The PDK used here is ASAP7 with modified .lib files: the timing, capacitance and power values were changed, while the .lef, .gds and wire RC files are unchanged. All results below are for the modified .lib, and differ from what the original PDK gives.

--- src/rtl/ekf_stage_sequencer_pkg.sv ---
// ekf_stage_sequencer_pkg
//   Shared EKF definitions: stage request/completion codes, sticky error
//   encodings, sequencer state encodings and a stage-code legality helper.
//   Imported by the sequencer and by the top level that hosts it.
package ekf_stage_sequencer_pkg;

  // Stage codes carried on stage_val / stage_rdy and stored in the program.
  typedef enum logic [2:0] {
    STG_IDLE  = 3'b000,
    STG_PRD   = 3'b001,
    STG_NEW   = 3'b010,
    STG_UPD   = 3'b011,
    STG_ASSOC = 3'b100
  } stage_code_t;

  // Sticky error codes reported on err.
  typedef enum logic [1:0] {
    ERR_NONE    = 2'b00,
    ERR_TIMEOUT = 2'b01,
    ERR_ILLEGAL = 2'b10
  } err_code_t;

  // Sequencer state encodings (kept as plain constants for legacy tools).
  localparam logic [2:0] ST_IDLE  = 3'd0;
  localparam logic [2:0] ST_ISSUE = 3'd1;
  localparam logic [2:0] ST_WAIT  = 3'd2;
  localparam logic [2:0] ST_NEXT  = 3'd3;
  localparam logic [2:0] ST_FAIL  = 3'd4;

  // True for a code that names a real EKF stage (PRD..ASSOC).
  function automatic logic is_stage_code(input logic [2:0] code);
    return (code >= STG_PRD) && (code <= STG_ASSOC);
  endfunction

endpackage

--- src/rtl/ekf_cycle_counter.sv ---
// ekf_cycle_counter
//   Up-counter with synchronous clear and count enable, plus a terminal-count
//   compare against a run-time limit.
//   Ports:
//     clk    - rising-edge clock
//     rst_n  - asynchronous active-low reset (count -> 0)
//     clear  - synchronous clear, wins over enable
//     enable - increment the count this cycle
//     limit  - terminal count value
//     tc     - high while the count equals limit
module ekf_cycle_counter #(
  parameter int unsigned W = 16
) (
  input  logic         clk,
  input  logic         rst_n,
  input  logic         clear,
  input  logic         enable,
  input  logic [W-1:0] limit,
  output logic         tc
);

  logic [W-1:0] count;

  always_ff @(posedge clk or negedge rst_n) begin
    if (!rst_n) begin
      count <= '0;
    end else if (clear) begin
      count <= '0;
    end else if (enable) begin
      count <= count + 1'b1;
    end
  end

  assign tc = (count == limit);

endmodule

--- src/rtl/ekf_stage_sequencer.sv ---
// ekf_stage_sequencer
//   Walks a small program of EKF stage codes: issues each stage to the EKF
//   core as a fixed-width stage_val pulse, waits for the matching stage_rdy
//   completion (with optional timeout), then advances. A 000 entry ends the
//   program early; codes above ASSOC abort the run with an error.
//   Ports:
//     clk       - rising-edge clock
//     sys_rst_n - asynchronous active-low reset
//     start     - one-cycle run request, honoured only when idle
//     abort     - level, returns to idle from any state without done
//     loop_en   - restart at step 0 after the last step instead of finishing
//     prog      - 3 bits per step, step i at prog[3i+2:3i]
//     stage_val - stage request to the EKF core (000 when not issuing)
//     stage_rdy - completion code from the EKF core
//     busy      - high whenever not idle
//     done      - one-cycle pulse on normal completion
//     err       - sticky error code, cleared by the next accepted start
//     step_idx  - index of the step being issued or awaited
module ekf_stage_sequencer
  import ekf_stage_sequencer_pkg::*;
#(
  parameter int unsigned NUM_STEPS     = 4,
  parameter int unsigned VAL_PULSE_CYC = 2,
  parameter int unsigned TIMEOUT_CYC   = 4096,
  parameter int unsigned CNT_W         = 16
) (
  input  logic                       clk,
  input  logic                       sys_rst_n,
  input  logic                       start,
  input  logic                       abort,
  input  logic                       loop_en,
  input  logic [3*NUM_STEPS-1:0]     prog,
  output logic [2:0]                 stage_val,
  input  logic [2:0]                 stage_rdy,
  output logic                       busy,
  output logic                       done,
  output logic [1:0]                 err,
  output logic [$clog2(NUM_STEPS):0] step_idx
);

  localparam int unsigned          IDX_W        = $clog2(NUM_STEPS) + 1;
  localparam logic [IDX_W-1:0]     LAST_IDX     = IDX_W'(NUM_STEPS - 1);
  localparam logic [3:0]           PULSE_LAST   = 4'(VAL_PULSE_CYC - 1);
  localparam logic [CNT_W-1:0]     TIMEOUT_LAST = CNT_W'(TIMEOUT_CYC - 1);
  localparam logic                 TIMEOUT_EN   = (TIMEOUT_CYC != 0);

  logic [2:0] state;
  logic       val_on;     // stage_val pulse in progress (second phase of ISSUE)
  logic       end_flag;   // current step held a 000 end-of-program marker
  logic [2:0] issued;     // code awaited in WAIT
  logic [2:0] cur_code;
  logic       pulse_last;
  logic       wait_last;

  always_comb begin
    cur_code = STG_IDLE;
    for (int unsigned i = 0; i < NUM_STEPS; i++) begin
      if (step_idx == IDX_W'(i)) begin
        cur_code = prog[3*i +: 3];
      end
    end
  end

  // Counts the cycles stage_val has been driven for the current issue.
  ekf_cycle_counter #(.W(4)) u_pulse_cnt (
    .clk    (clk),
    .rst_n  (sys_rst_n),
    .clear  (!val_on),
    .enable (val_on),
    .limit  (PULSE_LAST),
    .tc     (pulse_last)
  );

  // Counts cycles spent in WAIT; zero on the first WAIT cycle.
  ekf_cycle_counter #(.W(CNT_W)) u_wait_cnt (
    .clk    (clk),
    .rst_n  (sys_rst_n),
    .clear  (state != ST_WAIT),
    .enable (state == ST_WAIT),
    .limit  (TIMEOUT_LAST),
    .tc     (wait_last)
  );

  assign busy = (state != ST_IDLE);

  always_ff @(posedge clk or negedge sys_rst_n) begin
    if (!sys_rst_n) begin
      state     <= ST_IDLE;
      stage_val <= STG_IDLE;
      done      <= 1'b0;
      err       <= ERR_NONE;
      step_idx  <= '0;
      val_on    <= 1'b0;
      end_flag  <= 1'b0;
      issued    <= STG_IDLE;
    end else begin
      done <= 1'b0;
      if (abort) begin
        state     <= ST_IDLE;
        stage_val <= STG_IDLE;
        val_on    <= 1'b0;
        end_flag  <= 1'b0;
      end else begin
        case (state)
          ST_IDLE: begin
            if (start) begin
              step_idx <= '0;
              err      <= ERR_NONE;
              end_flag <= 1'b0;
              state    <= ST_ISSUE;
            end
          end
          // First ISSUE cycle decodes the step; stage_val then runs for
          // VAL_PULSE_CYC cycles. stage_rdy is deliberately not looked at here.
          ST_ISSUE: begin
            if (val_on) begin
              if (pulse_last) begin
                stage_val <= STG_IDLE;
                val_on    <= 1'b0;
                state     <= ST_WAIT;
              end
            end else if (cur_code == STG_IDLE) begin
              end_flag <= 1'b1;
              state    <= ST_NEXT;
            end else if (!is_stage_code(cur_code)) begin
              err   <= ERR_ILLEGAL;
              state <= ST_FAIL;
            end else begin
              stage_val <= cur_code;
              issued    <= cur_code;
              val_on    <= 1'b1;
            end
          end
          ST_WAIT: begin
            if (stage_rdy == issued) begin
              state <= ST_NEXT;
            end else if (TIMEOUT_EN && wait_last) begin
              err   <= ERR_TIMEOUT;
              state <= ST_FAIL;
            end
          end
          ST_NEXT: begin
            end_flag <= 1'b0;
            if (step_idx == LAST_IDX || end_flag) begin
              // An empty program (marker at step 0) finishes even when looping.
              if (loop_en && !(end_flag && step_idx == '0)) begin
                step_idx <= '0;
                state    <= ST_ISSUE;
              end else begin
                done  <= 1'b1;
                state <= ST_IDLE;
              end
            end else begin
              step_idx <= step_idx + 1'b1;
              state    <= ST_ISSUE;
            end
          end
          ST_FAIL: begin
            state <= ST_IDLE;
          end
          default: begin
            state <= ST_IDLE;
          end
        endcase
      end
    end
  end

endmodule

--- config.mk ---
export PLATFORM = asap7
export DESIGN_NAME = ekf_stage_sequencer
export DESIGN_NICKNAME = d
export VERILOG_FILES = /design/src/rtl/ekf_stage_sequencer_pkg.sv /design/src/rtl/ekf_cycle_counter.sv /design/src/rtl/ekf_stage_sequencer.sv
export SDC_FILE = /design/constraint.sdc
export NUM_CORES = 1
export LEC_CHECK = 0
export BUFFER_PORTS_ARGS = -buffer_cell BUFx2_ASAP7_75t_R
export CAP_MARGIN = 40
export CORE_ASPECT_RATIO = 0.6
export CORE_MARGIN = 1
export CORE_UTILIZATION = 40
export CORNER = TC
export CTS_BUF_LIST = BUFx8_ASAP7_75t_R
export DETAILED_ROUTE_END_ITERATION = 7
export HOLD_SLACK_MARGIN = 6.0
export PLACE_DENSITY = 0.63
export SYNTH_ARGS = -nofsm -noshare
export SYNTH_HDL_FRONTEND = slang
export SYNTH_SLANG_ARGS = --single-unit
export TC_NLDM_LIB_FILES = /design/modified/asap7sc7p5t_AO_RVT_TT_nldm_211120.lib /design/modified/asap7sc7p5t_INVBUF_RVT_TT_nldm_220122.lib /design/modified/asap7sc7p5t_OA_RVT_TT_nldm_211120.lib /design/modified/asap7sc7p5t_SIMPLE_RVT_TT_nldm_211120.lib /design/modified/asap7sc7p5t_SEQ_RVT_TT_nldm_220123.lib
--- constraint.sdc ---
# times in ps, capacitances in fF
create_clock -name clk -period 550 [get_ports clk]
set_input_delay 110 -clock clk [delete_from_list [all_inputs] [get_ports clk]]
set_output_delay 110 -clock clk [all_outputs]
set_load 1 [all_outputs]
--- asap7_excerpts/config.mk ---
# Excerpt of asap7/config.mk
# A value set with ?= is a default, which the design's own settings replace.
export DONT_USE_CELLS          = *x1p*_ASAP7* *xp*_ASAP7*
export DONT_USE_CELLS          += SDF* ICG*
export IO_PLACER_H             ?= M4
export IO_PLACER_V             ?= M5
export PLACE_DENSITY ?= 0.60
export MIN_ROUTING_LAYER       ?= M2
export MIN_CLK_ROUTING_LAYER   ?= M4
export MAX_ROUTING_LAYER       ?= M7
--- asap7_excerpts/tech.lef ---
# Excerpt of asap7/lef/asap7_tech_1x_201209.lef
LAYER M1
  TYPE ROUTING ;
  DIRECTION VERTICAL ;
  PITCH 0.036 ;
  WIDTH 0.018 ;
END M1
LAYER M2
  TYPE ROUTING ;
  DIRECTION HORIZONTAL ;
  WIDTH 0.018 ;
  PITCH 0.045 0.036 ;
END M2
LAYER M3
  TYPE ROUTING ;
  DIRECTION VERTICAL ;
  PITCH 0.036 ;
  WIDTH 0.018 ;
END M3
LAYER M4
  TYPE ROUTING ;
  DIRECTION HORIZONTAL ;
  PITCH 0.048 ;
  WIDTH 0.024 ;
END M4
LAYER M5
  TYPE ROUTING ;
  DIRECTION VERTICAL ;
  PITCH 0.048 ;
  WIDTH 0.024 ;
END M5
LAYER M6
  TYPE ROUTING ;
  DIRECTION HORIZONTAL ;
  PITCH 0.064 ;
  WIDTH 0.032 ;
END M6
LAYER M7
  TYPE ROUTING ;
  DIRECTION VERTICAL ;
  PITCH 0.064 ;
  WIDTH 0.032 ;
  TYPE ROUTING ;
  DIRECTION VERTICAL ;
END M7
# Excerpt of asap7/lef/asap7sc7p5t_28_R_1x_220121a.lef
SITE asap7sc7p5t
  CLASS CORE ;
  SIZE 0.054 BY 0.270 ;
END asap7sc7p5t
--- asap7_excerpts/setRC.tcl ---
# Excerpt of asap7/setRC.tcl
# kohm/um and fF/um, for estimates until the routed wires are extracted.
set_layer_rc -layer M2 -resistance 4.62311E-02 -capacitance 1.84542E-01
set_layer_rc -layer M3 -resistance 3.63251E-02 -capacitance 1.53955E-01
set_layer_rc -layer M4 -resistance 2.03083E-02 -capacitance 1.89434E-01
set_layer_rc -layer M5 -resistance 1.93005E-02 -capacitance 1.71593E-01
set_layer_rc -layer M6 -resistance 1.18619E-02 -capacitance 1.76146E-01
set_layer_rc -layer M7 -resistance 1.25311E-02 -capacitance 1.47030E-01
set_wire_rc -signal -resistance 3.23151E-02 -capacitance 1.73323E-01
set_wire_rc -clock -resistance 5.13971E-02 -capacitance 1.44549E-01
--- asap7_excerpts/modified/cells.lib ---
/* Modified .lib (not the original ASAP7 values) */
/* An excerpt, not the whole library; the values are the modified ones that the flow read. It holds,
   for a selection of cell families, the type with the most instances after synthesis (run 1). Some
   cells of the worst setup path after layout (run 1) are included. Delay tables are given for some
   arcs of that path, cut to the rows and columns near its slews and loads. Of an arc's conditions,
   only those that set its delay on the path are kept. Further tables are examples, with their first
   few index points only. Units and nominal conditions, the same in each file, are given once. Other
   cells, attributes and tables are omitted. */
/* /design/modified/asap7sc7p5t_AO_RVT_TT_nldm_211120.lib (modified) */
library (asap7sc7p5t_AO_RVT_TT_nldm_211120) {
  delay_model : table_lookup;
  capacitive_load_unit (1,ff);
  leakage_power_unit : "1pW";
  time_unit : "1ps";
  voltage_unit : "1V";
  nom_voltage : 0.7;
  lu_table_template (delay_template_7x7_x1) {
    variable_1 : input_net_transition;
    variable_2 : total_output_net_capacitance;
  }
  cell (AO21x1_ASAP7_75t_R) {
    area : 0.08748;
    leakage_power () {
      value : 87.3598;
    }
    pin (Y) {
      direction : output;
      function : "(A1 * A2) + (B)";
    }
    pin (A1) {
      direction : input;
      capacitance : 0.572706;
      rise_capacitance : 0.572706;
      fall_capacitance : 0.563903;
    }
    pin (A2) {
      direction : input;
      capacitance : 0.587121;
      rise_capacitance : 0.587121;
      fall_capacitance : 0.586698;
    }
    pin (B) {
      direction : input;
      capacitance : 0.587859;
      rise_capacitance : 0.581445;
      fall_capacitance : 0.587859;
    }
  }
  cell (AO21x2_ASAP7_75t_R) {
    area : 0.10206;
    pin (Y) {
      direction : output;
      function : "(A1 * A2) + (B)";
      timing () {
        related_pin : "A2";
        timing_sense : positive_unate;
        timing_type : combinational;
        cell_fall (delay_template_7x7_x1) {
          index_1 ("40, 80");
          index_2 ("1.44, 2.88");
          values ( \
            "45.834, 50.4873", \
            "57.5073, 62.4904" \
          );
        }
      }
    }
    pin (A1) {
      direction : input;
      capacitance : 0.573029;
      rise_capacitance : 0.573029;
      fall_capacitance : 0.565229;
    }
    pin (A2) {
      direction : input;
      capacitance : 0.588954;
      rise_capacitance : 0.588954;
      fall_capacitance : 0.58854;
    }
    pin (B) {
      direction : input;
      capacitance : 0.589619;
      rise_capacitance : 0.582162;
      fall_capacitance : 0.589619;
    }
  }
  cell (AO32x2_ASAP7_75t_R) {
    area : 0.13122;
    pin (Y) {
      direction : output;
      function : "(A1 * A2 * A3) + (B1 * B2)";
      timing () {
        related_pin : "B1";
        timing_sense : positive_unate;
        timing_type : combinational;
        when : "(A1 * A2 * !A3 * B2)";
        cell_rise (delay_template_7x7_x1) {
          index_1 ("40, 80");
          index_2 ("1.44, 2.88, 5.76");
          values ( \
            "52.7857, 58.7587, 68.546", \
            "65.912, 72.1398, 82.1358" \
          );
        }
      }
    }
    pin (A1) {
      direction : input;
      capacitance : 0.523651;
      rise_capacitance : 0.519047;
      fall_capacitance : 0.523651;
    }
    pin (A2) {
      direction : input;
      capacitance : 0.429156;
      rise_capacitance : 0.429156;
      fall_capacitance : 0.425816;
    }
    pin (A3) {
      direction : input;
      capacitance : 0.477915;
      rise_capacitance : 0.477915;
      fall_capacitance : 0.474407;
    }
    pin (B1) {
      direction : input;
      capacitance : 0.457798;
      rise_capacitance : 0.457798;
      fall_capacitance : 0.457757;
    }
    pin (B2) {
      direction : input;
      capacitance : 0.413384;
      rise_capacitance : 0.413384;
      fall_capacitance : 0.40811;
    }
  }
}
/* /design/modified/asap7sc7p5t_INVBUF_RVT_TT_nldm_220122.lib (modified) */
library (asap7sc7p5t_INVBUF_RVT_TT_nldm_211120) {
  lu_table_template (delay_template_7x7_x1) {
    variable_1 : input_net_transition;
    variable_2 : total_output_net_capacitance;
  }
  cell (BUFx3_ASAP7_75t_R) {
    area : 0.08748;
    leakage_power () {
      value : 98.2253;
    }
    pin (Y) {
      direction : output;
      function : "A";
      timing () {
        related_pin : "A";
        timing_sense : positive_unate;
        timing_type : combinational;
        cell_rise (delay_template_7x7_x1) {
          index_1 ("5, 10, 20");
          index_2 ("1.44, 2.88, 5.76");
          values ( \
            "19.1699, 22.1787, 27.4554", \
            "21.385, 24.3789, 29.6523", \
            "25.4991, 28.4633, 33.7013" \
          );
        }
      }
    }
    pin (A) {
      direction : input;
      capacitance : 0.698845;
      rise_capacitance : 0.698845;
      fall_capacitance : 0.698818;
    }
  }
  cell (INVx1_ASAP7_75t_R) {
    area : 0.04374;
    leakage_power () {
      value : 27.1142;
    }
    pin (Y) {
      direction : output;
      function : "!A";
    }
    pin (A) {
      direction : input;
      capacitance : 0.588932;
      rise_capacitance : 0.588932;
      fall_capacitance : 0.588665;
    }
  }
  cell (INVx2_ASAP7_75t_R) {
    area : 0.05832;
    pin (Y) {
      direction : output;
      function : "!A";
      timing () {
        related_pin : "A";
        timing_sense : negative_unate;
        timing_type : combinational;
        cell_fall (delay_template_7x7_x1) {
          index_1 ("40, 80, 160");
          index_2 ("5.76, 11.52");
          values ( \
            "26.897, 38.587", \
            "36.231, 51.9147", \
            "48.183, 69.6938" \
          );
        }
      }
    }
    pin (A) {
      direction : input;
      capacitance : 1.13317;
      rise_capacitance : 1.13317;
      fall_capacitance : 1.13203;
    }
  }
}
/* /design/modified/asap7sc7p5t_OA_RVT_TT_nldm_211120.lib (modified) */
library (asap7sc7p5t_OA_RVT_TT_nldm_211120) {
  lu_table_template (delay_template_7x7_x1) {
    variable_1 : input_net_transition;
    variable_2 : total_output_net_capacitance;
  }
  cell (OAI21x1_ASAP7_75t_R) {
    area : 0.11664;
    leakage_power () {
      value : 95.2578;
    }
    pin (Y) {
      direction : output;
      function : "(!A1 * !A2) + (!B)";
      timing () {
        related_pin : "A1";
        timing_sense : negative_unate;
        timing_type : combinational;
        cell_rise (delay_template_7x7_x1) {
          index_1 ("5, 10");
          index_2 ("0.72, 1.44, 2.88");
          values ( \
            "16.4272, 20.9584, 29.9511", \
            "18.8393, 23.4159, 32.4654" \
          );
        }
      }
    }
    pin (A1) {
      direction : input;
      capacitance : 1.17914;
      rise_capacitance : 1.17914;
      fall_capacitance : 1.16287;
    }
    pin (A2) {
      direction : input;
      capacitance : 1.00965;
      rise_capacitance : 1.00965;
      fall_capacitance : 1.00957;
    }
    pin (B) {
      direction : input;
      capacitance : 1.32573;
      rise_capacitance : 1.32346;
      fall_capacitance : 1.32573;
    }
  }
}
/* /design/modified/asap7sc7p5t_SIMPLE_RVT_TT_nldm_211120.lib (modified) */
library (asap7sc7p5t_SIMPLE_RVT_TT_nldm_211120) {
  lu_table_template (delay_template_7x7_x1) {
    variable_1 : input_net_transition;
    variable_2 : total_output_net_capacitance;
  }
  power_lut_template (power_template_7x7_x1) {
    variable_1 : input_transition_time;
    variable_2 : total_output_net_capacitance;
  }
  cell (AND3x1_ASAP7_75t_R) {
    area : 0.08748;
    leakage_power () {
      value : 71.5396;
    }
    pin (Y) {
      direction : output;
      function : "(A * B * C)";
      timing () {
        related_pin : "A";
        timing_sense : positive_unate;
        timing_type : combinational;
        cell_rise (delay_template_7x7_x1) {
          index_1 ("5, 10, 20");
          index_2 ("0.72, 1.44");
          values ( \
            "27.598, 32.3639", \
            "29.2307, 34.0562", \
            "32.842, 37.5287" \
          );
        }
      }
      internal_power () {
        related_pin : "C";
        rise_power (power_template_7x7_x1) {
          index_1 ("5, 10, 20");
          index_2 ("0.72, 1.44");
          values ( \
            "0.0653819, 0.0682339", \
            "0.0632318, 0.0659532", \
            "0.0600622, 0.0625312" \
          );
        }
      }
    }
    pin (A) {
      direction : input;
      capacitance : 0.589755;
      rise_capacitance : 0.589102;
      fall_capacitance : 0.589755;
    }
    pin (B) {
      direction : input;
      capacitance : 0.553015;
      rise_capacitance : 0.553015;
      fall_capacitance : 0.541101;
    }
    pin (C) {
      direction : input;
      capacitance : 0.55229;
      rise_capacitance : 0.55229;
      fall_capacitance : 0.539277;
    }
  }
  cell (NAND2x1_ASAP7_75t_R) {
    area : 0.08748;
    leakage_power () {
      value : 45.6178;
    }
    pin (Y) {
      direction : output;
      function : "(!A) + (!B)";
    }
    pin (A) {
      direction : input;
      capacitance : 1.0991;
      rise_capacitance : 1.0991;
      fall_capacitance : 1.05891;
    }
    pin (B) {
      direction : input;
      capacitance : 1.09927;
      rise_capacitance : 1.09762;
      fall_capacitance : 1.09927;
    }
  }
  cell (NAND2x2_ASAP7_75t_R) {
    area : 0.1458;
    pin (Y) {
      direction : output;
      function : "(!A) + (!B)";
      timing () {
        related_pin : "A";
        timing_sense : negative_unate;
        timing_type : combinational;
        cell_rise (delay_template_7x7_x1) {
          index_1 ("20, 40, 80, 160");
          index_2 ("2.88, 5.76");
          values ( \
            "22.8018, 29.9338", \
            "30.8457, 39.145", \
            "42.3112, 53.4925", \
            "58.4737, 73.6808" \
          );
        }
      }
    }
    pin (A) {
      direction : input;
      capacitance : 2.13348;
      rise_capacitance : 2.13348;
      fall_capacitance : 2.05077;
    }
    pin (B) {
      direction : input;
      capacitance : 2.26387;
      rise_capacitance : 2.26234;
      fall_capacitance : 2.26387;
    }
  }
  cell (NOR2x1_ASAP7_75t_R) {
    area : 0.08748;
    leakage_power () {
      value : 50.0583;
    }
    pin (Y) {
      direction : output;
      function : "(!A * !B)";
      timing () {
        related_pin : "A";
        timing_sense : negative_unate;
        timing_type : combinational;
        cell_rise (delay_template_7x7_x1) {
          index_1 ("5, 10, 20");
          index_2 ("0.72, 1.44, 2.88");
          values ( \
            "11.6802, 15.211, 22.1669", \
            "13.5724, 17.1312, 24.1233", \
            "16.5768, 20.5368, 27.5664" \
          );
        }
      }
    }
    pin (A) {
      direction : input;
      capacitance : 1.17159;
      rise_capacitance : 1.12758;
      fall_capacitance : 1.17159;
    }
    pin (B) {
      direction : input;
      capacitance : 1.1901;
      rise_capacitance : 1.1901;
      fall_capacitance : 1.18721;
    }
  }
  cell (OR3x1_ASAP7_75t_R) {
    area : 0.08748;
    leakage_power () {
      value : 81.0049;
    }
    pin (Y) {
      direction : output;
      function : "(A) + (B) + (C)";
      internal_power () {
        related_pin : "C";
        rise_power (power_template_7x7_x1) {
          index_1 ("5, 10");
          index_2 ("0.72, 1.44");
          values ( \
            "0.0753468, 0.0784992", \
            "0.0725687, 0.0756626" \
          );
        }
      }
    }
    pin (A) {
      direction : input;
      capacitance : 0.573764;
      rise_capacitance : 0.573764;
      fall_capacitance : 0.57173;
    }
    pin (B) {
      direction : input;
      capacitance : 0.53647;
      rise_capacitance : 0.525491;
      fall_capacitance : 0.53647;
    }
    pin (C) {
      direction : input;
      capacitance : 0.536748;
      rise_capacitance : 0.524744;
      fall_capacitance : 0.536748;
    }
  }
  cell (OR4x2_ASAP7_75t_R) {
    area : 0.11664;
    pin (Y) {
      direction : output;
      function : "(A) + (B) + (C) + (D)";
      timing () {
        related_pin : "C";
        timing_sense : positive_unate;
        timing_type : combinational;
        cell_fall (delay_template_7x7_x1) {
          index_1 ("10, 20, 40, 80");
          index_2 ("1.44, 2.88, 5.76");
          values ( \
            "55.9322, 61.6838, 70.7067", \
            "58.3732, 64.1082, 73.1621", \
            "63.0664, 68.8068, 77.8391", \
            "71.5356, 77.4682, 86.6927" \
          );
        }
      }
    }
    pin (A) {
      direction : input;
      capacitance : 0.576424;
      rise_capacitance : 0.576424;
      fall_capacitance : 0.57544;
    }
    pin (B) {
      direction : input;
      capacitance : 0.53503;
      rise_capacitance : 0.523662;
      fall_capacitance : 0.53503;
    }
    pin (C) {
      direction : input;
      capacitance : 0.531874;
      rise_capacitance : 0.520837;
      fall_capacitance : 0.531874;
    }
    pin (D) {
      direction : input;
      capacitance : 0.548766;
      rise_capacitance : 0.536832;
      fall_capacitance : 0.548766;
    }
  }
  cell (TIEHIx1_ASAP7_75t_R) {
    area : 0.04374;
    leakage_power () {
      value : 0.517331;
    }
    pin (H) {
      direction : output;
      function : "1";
    }
  }
  cell (XOR2x2_ASAP7_75t_R) {
    area : 0.16038;
    leakage_power () {
      value : 177.078;
    }
    pin (Y) {
      direction : output;
      function : "(A * !B) + (!A * B)";
      timing () {
        related_pin : "A";
        timing_sense : positive_unate;
        timing_type : combinational;
        when : "!B";
        cell_rise (delay_template_7x7_x1) {
          index_1 ("5, 10, 20");
          index_2 ("1.44, 2.88");
          values ( \
            "22.3974, 26.1959", \
            "23.5703, 27.3662", \
            "25.7451, 29.5233" \
          );
        }
      }
    }
    pin (A) {
      direction : input;
      capacitance : 0.828753;
      rise_capacitance : 0.755232;
      fall_capacitance : 0.828753;
    }
    pin (B) {
      direction : input;
      capacitance : 0.874828;
      rise_capacitance : 0.874828;
      fall_capacitance : 0.867903;
    }
  }
}
/* /design/modified/asap7sc7p5t_SEQ_RVT_TT_nldm_220123.lib (modified) */
library (asap7sc7p5t_SEQ_RVT_TT_nldm_220123) {
  lu_table_template (delay_template_7x7) {
    variable_1 : input_net_transition;
    variable_2 : total_output_net_capacitance;
  }
  power_lut_template (passive_power_template_7x1) {
    variable_1 : input_transition_time;
  }
  cell (DFFASRHQNx1_ASAP7_75t_R) {
    area : 0.37908;
    leakage_power () {
      value : 248.157;
    }
    pin (QN) {
      direction : output;
      function : "IQN";
      timing () {
        related_pin : "CLK";
        timing_sense : non_unate;
        timing_type : rising_edge;
        cell_rise (delay_template_7x7) {
          index_1 ("5, 10, 20, 40");
          index_2 ("5.76, 11.52");
          values ( \
            "106.006, 138.539", \
            "108.323, 140.857", \
            "112.824, 145.385", \
            "120.299, 152.827" \
          );
        }
      }
    }
    pin (CLK) {
      direction : input;
      capacitance : 0.393464;
      rise_capacitance : 0.393464;
      fall_capacitance : 0.391932;
      internal_power () {
        when : "(!D * !RESETN * !SETN * !QN)";
        rise_power (passive_power_template_7x1) {
          index_1 ("5, 10");
          values ( \
            "0.178899, 0.176952" \
          );
        }
      }
    }
    pin (D) {
      direction : input;
      capacitance : 0.477427;
      rise_capacitance : 0.477427;
      fall_capacitance : 0.474942;
    }
    pin (RESETN) {
      direction : input;
      capacitance : 0.628821;
      rise_capacitance : 0.628821;
      fall_capacitance : 0.626725;
    }
    pin (SETN) {
      direction : input;
      capacitance : 0.917532;
      rise_capacitance : 0.915654;
      fall_capacitance : 0.917532;
    }
    ff (IQN,IQNN) {
      clear : "!SETN";
      clocked_on : "CLK";
      next_state : "!D";
      preset : "!RESETN";
    }
  }
}
(results with the modified .lib)
Use of the excerpt's cells after synthesis (run 1)
{"cell": "DFFASRHQNx1", "n": 37, "total_area_um2": 14.026}
{"cell": "AND3x1", "n": 23, "total_area_um2": 2.012}
{"cell": "INVx1", "n": 18, "total_area_um2": 0.787}
{"cell": "OR3x1", "n": 17, "total_area_um2": 1.487}
{"cell": "AO21x1", "n": 14, "total_area_um2": 1.225}
{"cell": "XOR2x2", "n": 9, "total_area_um2": 1.443}
{"cell": "OAI21x1", "n": 9, "total_area_um2": 1.050}
{"cell": "NAND2x1", "n": 8, "total_area_um2": 0.700}
{"cell": "AO32x2", "n": 3, "total_area_um2": 0.394}
{"cell": "BUFx3", "n": 3, "total_area_um2": 0.262}
{"cell": "NOR2x1", "n": 2, "total_area_um2": 0.175}
{"cell": "NAND2x2", "n": 1, "total_area_um2": 0.146}
{"cell": "OR4x2", "n": 1, "total_area_um2": 0.117}
{"cell": "AO21x2", "n": 1, "total_area_um2": 0.102}
{"cell": "INVx2", "n": 1, "total_area_um2": 0.058}
{"cell": "TIEHIx1", "n": 1, "total_area_um2": 0.044}
{"cell": "types not in the excerpt (20)", "n": 70, "total_area_um2": 7.888}
{"cell": "all cells", "n": 218, "total_area_um2": 31.916}

Cell delays on the worst setup path of the routed design (run 1)
Extracted parasitics: loads include the wires, and delays are computed at the effective capacitance, not at the whole load.
{"block": "layout_launch", "path_kind": "flip-flop to flip-flop", "launch_clock_arrival_ps": 60.2}
{"cell": "DFFASRHQNx1", "pins": "CLK->QN", "edges": "rise->rise", "wire_delay_in_ps": 0.0, "input_slew_ps": 17.8, "load_fF": 8.01, "arc_delay_ps": 124.0}
{"cell": "INVx2", "pins": "A->Y", "edges": "rise->fall", "wire_delay_in_ps": 1.1, "input_slew_ps": 114.1, "load_fF": 7.13, "arc_delay_ps": 44.9}
{"cell": "AO21x2", "pins": "A2->Y", "edges": "fall->fall", "wire_delay_in_ps": 1.6, "input_slew_ps": 56.5, "load_fF": 2.02, "arc_delay_ps": 52.5}
{"cell": "AO22x2", "pins": "A2->Y", "edges": "fall->fall", "wire_delay_in_ps": 0.2, "input_slew_ps": 19.6, "load_fF": 2.60, "arc_delay_ps": 43.8}
{"cell": "OR4x2", "pins": "C->Y", "edges": "fall->fall", "wire_delay_in_ps": 0.2, "input_slew_ps": 21.6, "load_fF": 5.58, "arc_delay_ps": 72.7}
{"cell": "NAND2x2", "pins": "A->Y", "edges": "fall->rise", "wire_delay_in_ps": 0.5, "input_slew_ps": 40.2, "load_fF": 5.47, "arc_delay_ps": 38.2}
{"cell": "AO32x2", "pins": "B1->Y", "edges": "rise->rise", "wire_delay_in_ps": 0.4, "input_slew_ps": 44.1, "load_fF": 0.66, "arc_delay_ps": 50.9}
{"block": "layout_path_end", "arrival_ps": 491.3, "required_ps": 586.8, "slack_ps": 95.5}

(results with the modified .lib)
==> impl_metrics.toml, run 1 <==
[detailed_routing]
drtAntennaViolNets = 0
via_per_inst = 6.82
drt_iter0_markers = 113
drc_errors = 0
vias = 2285
top_layer_used = "M5"
dr_wl_m4_um = 62
m3_wirelength_um = 230
first_pass_iters = 3
route.layer.m2.wl_um = 277
finalWirelength_um = 590
avgRoutedWirePerCell_um = 1.76

[layout]
utilization_pct = 48.4
area_growth_pct = 17.7
num-nets-final = 304
diodes = 0
final_cell_area_um2 = 37.6
drive_gt1_share_pct = 34.4
final_cell_mix = "DFFASRHQNx1 (37), TIEHIx1 (37), BUFx2 (29)"
fin_cells = 335

[setup_path]
cp.arrival_ps = 491
worstPathRequired_ps = 587
path_max_fanout = 11
endpoint_kind = "flop"
cp_slowest_cell = "DFFASRHQNx1"
criticalPathCategory = "flop to flop"
slowest_delay_ps = 124
startpoint_type = "flop"
crit_chain = "INVx2 -> AO21x2 -> AO22x2 -> OR4x2 -> NAND2x2 -> AO32x2"

[synthesis]
synth_seq_area_share_pct = 43.9
synth_top_area_cell = "DFFASRHQNx1"
yosys-top-cells-area = "DFFASRHQNx1 (44%), AND3x1 (6.3%), AND2x2 (6.0%), OR3x1 (4.7%), XOR2x2 (4.5%)"
synth-seq-cells = 37
synth_top_cell_area_share_pct = 43.9
netlist_area_um2 = 31.9
syn_area_per_cell_um2 = 0.146
ys_types = 36
synth_cells = 218
ys_warn_count = 1

[clock_network]
clock_tree.buffer_depth = 2
clk_latency_ps = 60
numCtsBuffers = 5
root_buffer = "BUFx8"
cts.clk_slew.worst_paths_ps = 18
hold_buffers = 0
htreeDepth = 2
cts_resized = 0
clock-sinks = 37
postCtsSetupBuffers = 0
cts_tree = "done"

[status]
status = "finished, final reports clean"

[floorplanning]
fp.dieArea_um2 = 121
dieHeight_um = 8.92
pin_count = 30
rows = 25
initial_core_util_pct = 41.1
core_um2 = 77.6
die_x_um = 13.5

[timing]
tightestPinTransition_ps = 181
slew_viol_final = 0
setup_viol = 0
period_minus_slack_ps = 455
fin_skew_ps = 2.91
final_hold_viol_count = 0
grt_setup_unrepaired = "no"
slew_headroom_pct = 43.6
fin_crit_sh_pct = 82.6
setup_tns_ps = 0
fmax_ghz = 2.20

[placement]
place.gp.congestion = 0.545
placed_area_um2 = 36.5
dp_hpwl_um = 436
dp_cells = 327
port_buffers = 29

[global_route]
grt_max_degree = 38
grt_pass1_vias = 2038
grt_pass1_wl_um = 977
grt-ovfl-total = 0
grt_usage_pct = 6.40

[power_and_ir_drop]
peakVddDrop_uv = 1410
power.leakage_nw = 18.4
p_per_area_mw_per_mm2 = 4900

[run]
drv_cap = 0

[worst_hold_path]
min_path_type = "primary input to asynchronous set/reset pin"
-- state kept, by name (all words and copies together) (netlist names) --
signal,cells
issued,3
end_flag,1
u_pulse_cnt.count,4
stage_val,3
done,1
u_wait_cnt.count,16
step_idx,3
state,3
err,2
val_on,1
-- metrics by stage --
stage / hold WS [ps] / power [mW] / worst slack [ps]
2_1_floorplan: 81.2 / 0.121 / 134
3_3_place_gp: 87.0 / 0.135 / 103
3_5_place_dp: 85.1 / 0.135 / 96.0
4_1_cts: 73.7 / 0.185 / 98.8
5_1_grt: 77.0 / 0.193 / 82.4
6_report: 69.6 / 0.184 / 95.5
-- worst paths after layout --
kind / from / to / slack, ps / depth (start not counted)
worst max-delay path: step_idx[0] / stage_val[0] / 95 / 6
worst min-delay path: sys_rst_n / stage_val[0] / 70 / 1
worst max register to register: step_idx[0] / stage_val[0] / 95 / 6
worst min register to register: issued[2] / issued[2] / 85 / 1
max in group asynchronous: sys_rst_n / u_wait_cnt.count[3] / 439 / 1
min in group clk: issued[2] / issued[2] / 85 / 1
-- layer usage --
layer,track usage (%),vias up
M7,0,-
M6,0,0
M5,1.81,0
M4,2.50,25
M3,9.95,136
M2,17.3,1263
M1,-,861
-- layout make-up --
cell class	count	area (um^2)
tie cells	37	1.62
clock inverters	3	0.160
repair buffers	30	2.20
fillers	428	40.1
inverters	19	0.846
clock buffers	5	0.875
well taps	50	1.46
multi-input cells	154	16.4
flip-flops and latches	37	14.0
-- cells in the mapped netlist (all sizes together) --
| cell | n |
|---|---|
| INV | 19 |
| OA211 | 3 |
| NAND3 | 1 |
| OR3 | 17 |
| AO21 | 15 |
| OA21 | 6 |
| OAI21 | 9 |
| OR5 | 1 |
| DFFASRHQN | 37 |
| AOI211 | 3 |
| AO211 | 2 |
| TIEHI | 1 |
| XOR2 | 9 |
| OR2 | 7 |
| OR4 | 3 |
| OA22 | 2 |
| AO31 | 1 |
| AOI21 | 4 |
| AO32 | 5 |
| AND2 | 22 |
| AND4 | 3 |
| NAND2 | 9 |
| AND3 | 23 |
| AO22 | 3 |
| NOR3 | 1 |
| BUF | 7 |
| AOI22 | 3 |
| NOR2 | 2 |
-- cells by family after synthesis --
kind of cell,after synthesis,share of synthesized area [%]
flip-flops,37,43.9
other,1,0.137
AO/OA/AOI/OAI,56,21.3
XOR/XNOR,9,4.52
buffers and inverters,26,4.61
AND/OR/NAND/NOR,89,25.4
-- critical path, delay by kind of cell, from the launching register on --
kind	cells	cell delay, ps
AOI/OAI and AO/OA	3	147
DFF	1	124
and+or+nand+nor	2	111
buffers and inverters	1	45
-- power by group --
part	total [mW]	internal, mW	leakage [nW]	switching (mW)
clock	0.0491	0.0237	0.641	0.0254
combinational	0.0798	0.0316	13.1	0.0482
sequential	0.0550	0.0440	4.67	0.0110
Note: power is estimated with default switching activity, not from simulation.
==> inputs of run 2 (changes only) <==
- ABC_AREA: not set -> 1
- clock period: 550 -> 430 ps (I/O delays scaled with it)
(results with the modified .lib)
==> run 2 against run 1 <==
  * Critical path type unchanged
  * Highest routed layer unchanged
  * Synthesized cell count is 18% higher
  * Maximum frequency is 6.8% higher
  * Power is 130% higher
  * Global-route usage is 0.33 points lower
  * Clock skew is 0.78 ps lower
  * Critical endpoint is now state[2]
  * Register-to-register slack worse by 91 ps
  * First-iteration DRC count is 51% lower
  * Largest cell class unchanged
  * Worst hold slack worse by 24 ps
  * Non-clock buffer count is 18 higher
  * Synthesized area is 8.8% higher
==> impl_metrics.toml, run 2 <==
[status]
status = "finished, final reports clean"

[synthesis]
synth_top_area_cell = "DFFASRHQNx1"
synth_commonest_cells = "INVx1 (46), DFFASRHQNx1 (37), NAND2x1 (23)"
synth_cells = 258
synth-seq-cells = 37
synth_seq_area_share_pct = 40.4
ys_types = 34
ys_warn_count = 1
synth.most_common_cell = "INVx1"
syn_area_per_cell_um2 = 0.135
netlist_area_um2 = 34.7
async_reset_ff_share_pct = 100
synth_top_cell_area_share_pct = 40.4
yosys-top-cells-area = "DFFASRHQNx1 (40%), INVx1 (5.8%), NAND2x1 (5.8%), NAND3x1 (5.1%), AND3x1 (4.8%)"
synthFlopType = "DFFASRHQNx1"

[run]
drv_cap = 0

[timing]
setup_viol = 0
slew_headroom_pct = 43.4
tightestPinTransition_ps = 181
fin_skew_ps = 2.12
final_hold_viol_count = 0
fmax_ghz = 2.35
fin_crit_sh_pct = 99.0
period_minus_slack_ps = 426
setup_tns_ps = 0
grt_setup_unrepaired = "yes"
holdWs_ps = 45.7
slew_viol_final = 0
setup_slack_ps = 4.34

[detailed_routing]
via_per_inst = 6.15
avgRoutedWirePerCell_um = 1.55
drc_errors = 0
finalWirelength_um = 609
drtAntennaViolNets = 0
drt_iter0_markers = 55
vias = 2422
first_pass_iters = 3

[floorplanning]
pin_count = 30
dieHeight_um = 9.22
rows = 26
core_um2 = 84.2
initial_core_util_pct = 41.3
die_x_um = 14.0
fp.dieArea_um2 = 129

[layout]
final_cell_area_um2 = 42.0
num-nets-final = 362
largest_register_ffs = 16
final_common_cell = "INVx1"
top_register = "u_wait_cnt.count"
drive_gt1_share_pct = 27.8
reg.largest.list = "u_wait_cnt.count x16, u_pulse_cnt.count x4"
area_growth_pct = 20.9
fill_cells = 441
final_cell_mix = "INVx1 (46), DFFASRHQNx1 (37), TIEHIx1 (37)"
diodes = 0

[power_and_ir_drop]
seq_power_share_pct = 21.3
cell_internal_pwr_uw = 200
switching_share_pct = 52.7
power.net_switching_uw = 223
peakVddDrop_uv = 2760
power.leakage_nw = 19.4
p_clk_share_pct = 15.7
power_uw = 424
p_comb_share_pct = 62.9
p_per_area_mw_per_mm2 = 10100

[clock_network]
clock_tree.buffer_depth = 2
cts_tree = "done"
hold_buffers = 0
clk_latency_ps = 60
numCtsBuffers = 5
cts.clk_slew.worst_paths_ps = 18
root_buffer = "BUFx8"
htreeDepth = 2
clock-sinks = 37
cts_resized = 0

[placement]
port_buffers = 29
placed_area_um2 = 40.7
place.gp.congestion = 0.549
dp_hpwl_um = 481
place_ws_ps = 7.43

[setup_path]
startpoint_type = "flop"
criticalPathCategory = "flop to flop"
worstPathRequired_ps = 468
cp.arrival_ps = 464
reg2reg_slack_ps = 4
endpoint_kind = "flop"
path_max_fanout = 6

[worst_hold_path]
min_path_type = "primary input to asynchronous set/reset pin"

[global_route]
grt_pass1_vias = 2172
grt_max_degree = 38
grt_usage_pct = 6.06
grt-ovfl-total = 0
grt_pass1_wl_um = 1000
run 2: cell count changes after synthesis, sizes merged, moves of 4 or more:
cell and delta:
INV +30, NAND2 +18, NOR2 +17, OR3 -11
AOI21 +10, NAND3 +10, AND2 -7, OR2 -7
AO32 -4, XOR2 -4
run 2: power by group through the flow:
stage | clock network (mW) | logic, mW | registers [mW]
finish | 0.0666 | 0.267 | 0.0904
global route | 0.0718 | 0.281 | 0.0922
CTS | 0.0682 | 0.264 | 0.0904
detailed placement | 0 | 0.263 | 0.0917
global placement | 0 | 0.262 | 0.0914
floorplan | 0 | 0.211 | 0.0890
run 2: logic make-up after synthesis:
logic type | Yosys count | synth area share (%)
compound gates | 50 | 15.9
xor+xnor | 6 | 2.77
buf+inv | 56 | 8.86
flops | 37 | 40.4
other cells | 1 | 0.126
simple gates | 108 | 31.9
run 2: layout make-up:
type / count / area, um^2 / share of cell area [%]
timing repair buffer: 48 / 3.89 / 9.27
inverter: 49 / 2.26 / 5.38
tap: 52 / 1.52 / 3.61
clock inverter: 1 / 0.0437 / 0.104
tie: 37 / 1.62 / 3.86
sequential: 37 / 14.0 / 33.4
clock buffer: 6 / 1.05 / 2.50
multi-input combinational: 164 / 17.6 / 41.9
run 2: final timing paths:
check / startpoint / endpoint / depth (start not counted)
setup / recovery: step_idx[2] / state[2] / 10
hold / removal: sys_rst_n / u_pulse_cnt.count[3] / 1
setup reg to reg: step_idx[2] / state[2] / 10
hold reg to reg: err[0] / err[0] / 1
max in group asynchronous: sys_rst_n / end_flag / 1
min in group clk: err[0] / err[0] / 1
run 2: what timing repair did:
item | in CTS | in global routing
setup buffers | 0 | 2
endpoints found under the hold margin | 0 | 0
setup endpoints to repair | 0 | 8
run 2: layer usage:
metal	vias to the layer above	global-route usage [%]	routed length [um]
M6	0	0	0
M5	0	1.62	20
M7	-	0	0
M4	28	2.63	59
M2	1306	16.3	285
M1	958	-	-
M3	130	9.45	244
run 2: worst max-delay path: stages, from the launching register on:
cell	delay, ps
DFFASRHQNx1	103
AND2x6	60
NAND2x2	18
OAI21x1	21
AOI21x1	43
NAND2x2	22
XOR2x2	38
NAND2x2	24
INVx4	15
AOI21x1	26
AND2x4	31
run 2: stage by stage:
| step | util (%) | instances |
|---|---|---|
| after floorplan | - | 294 |
| after global placement | 48.4 | 385 |
| after detailed placement | 48.4 | 385 |
| after CTS | 49.7 | 392 |
| after global routing | 49.9 | 394 |
| final | 49.9 | 394 |
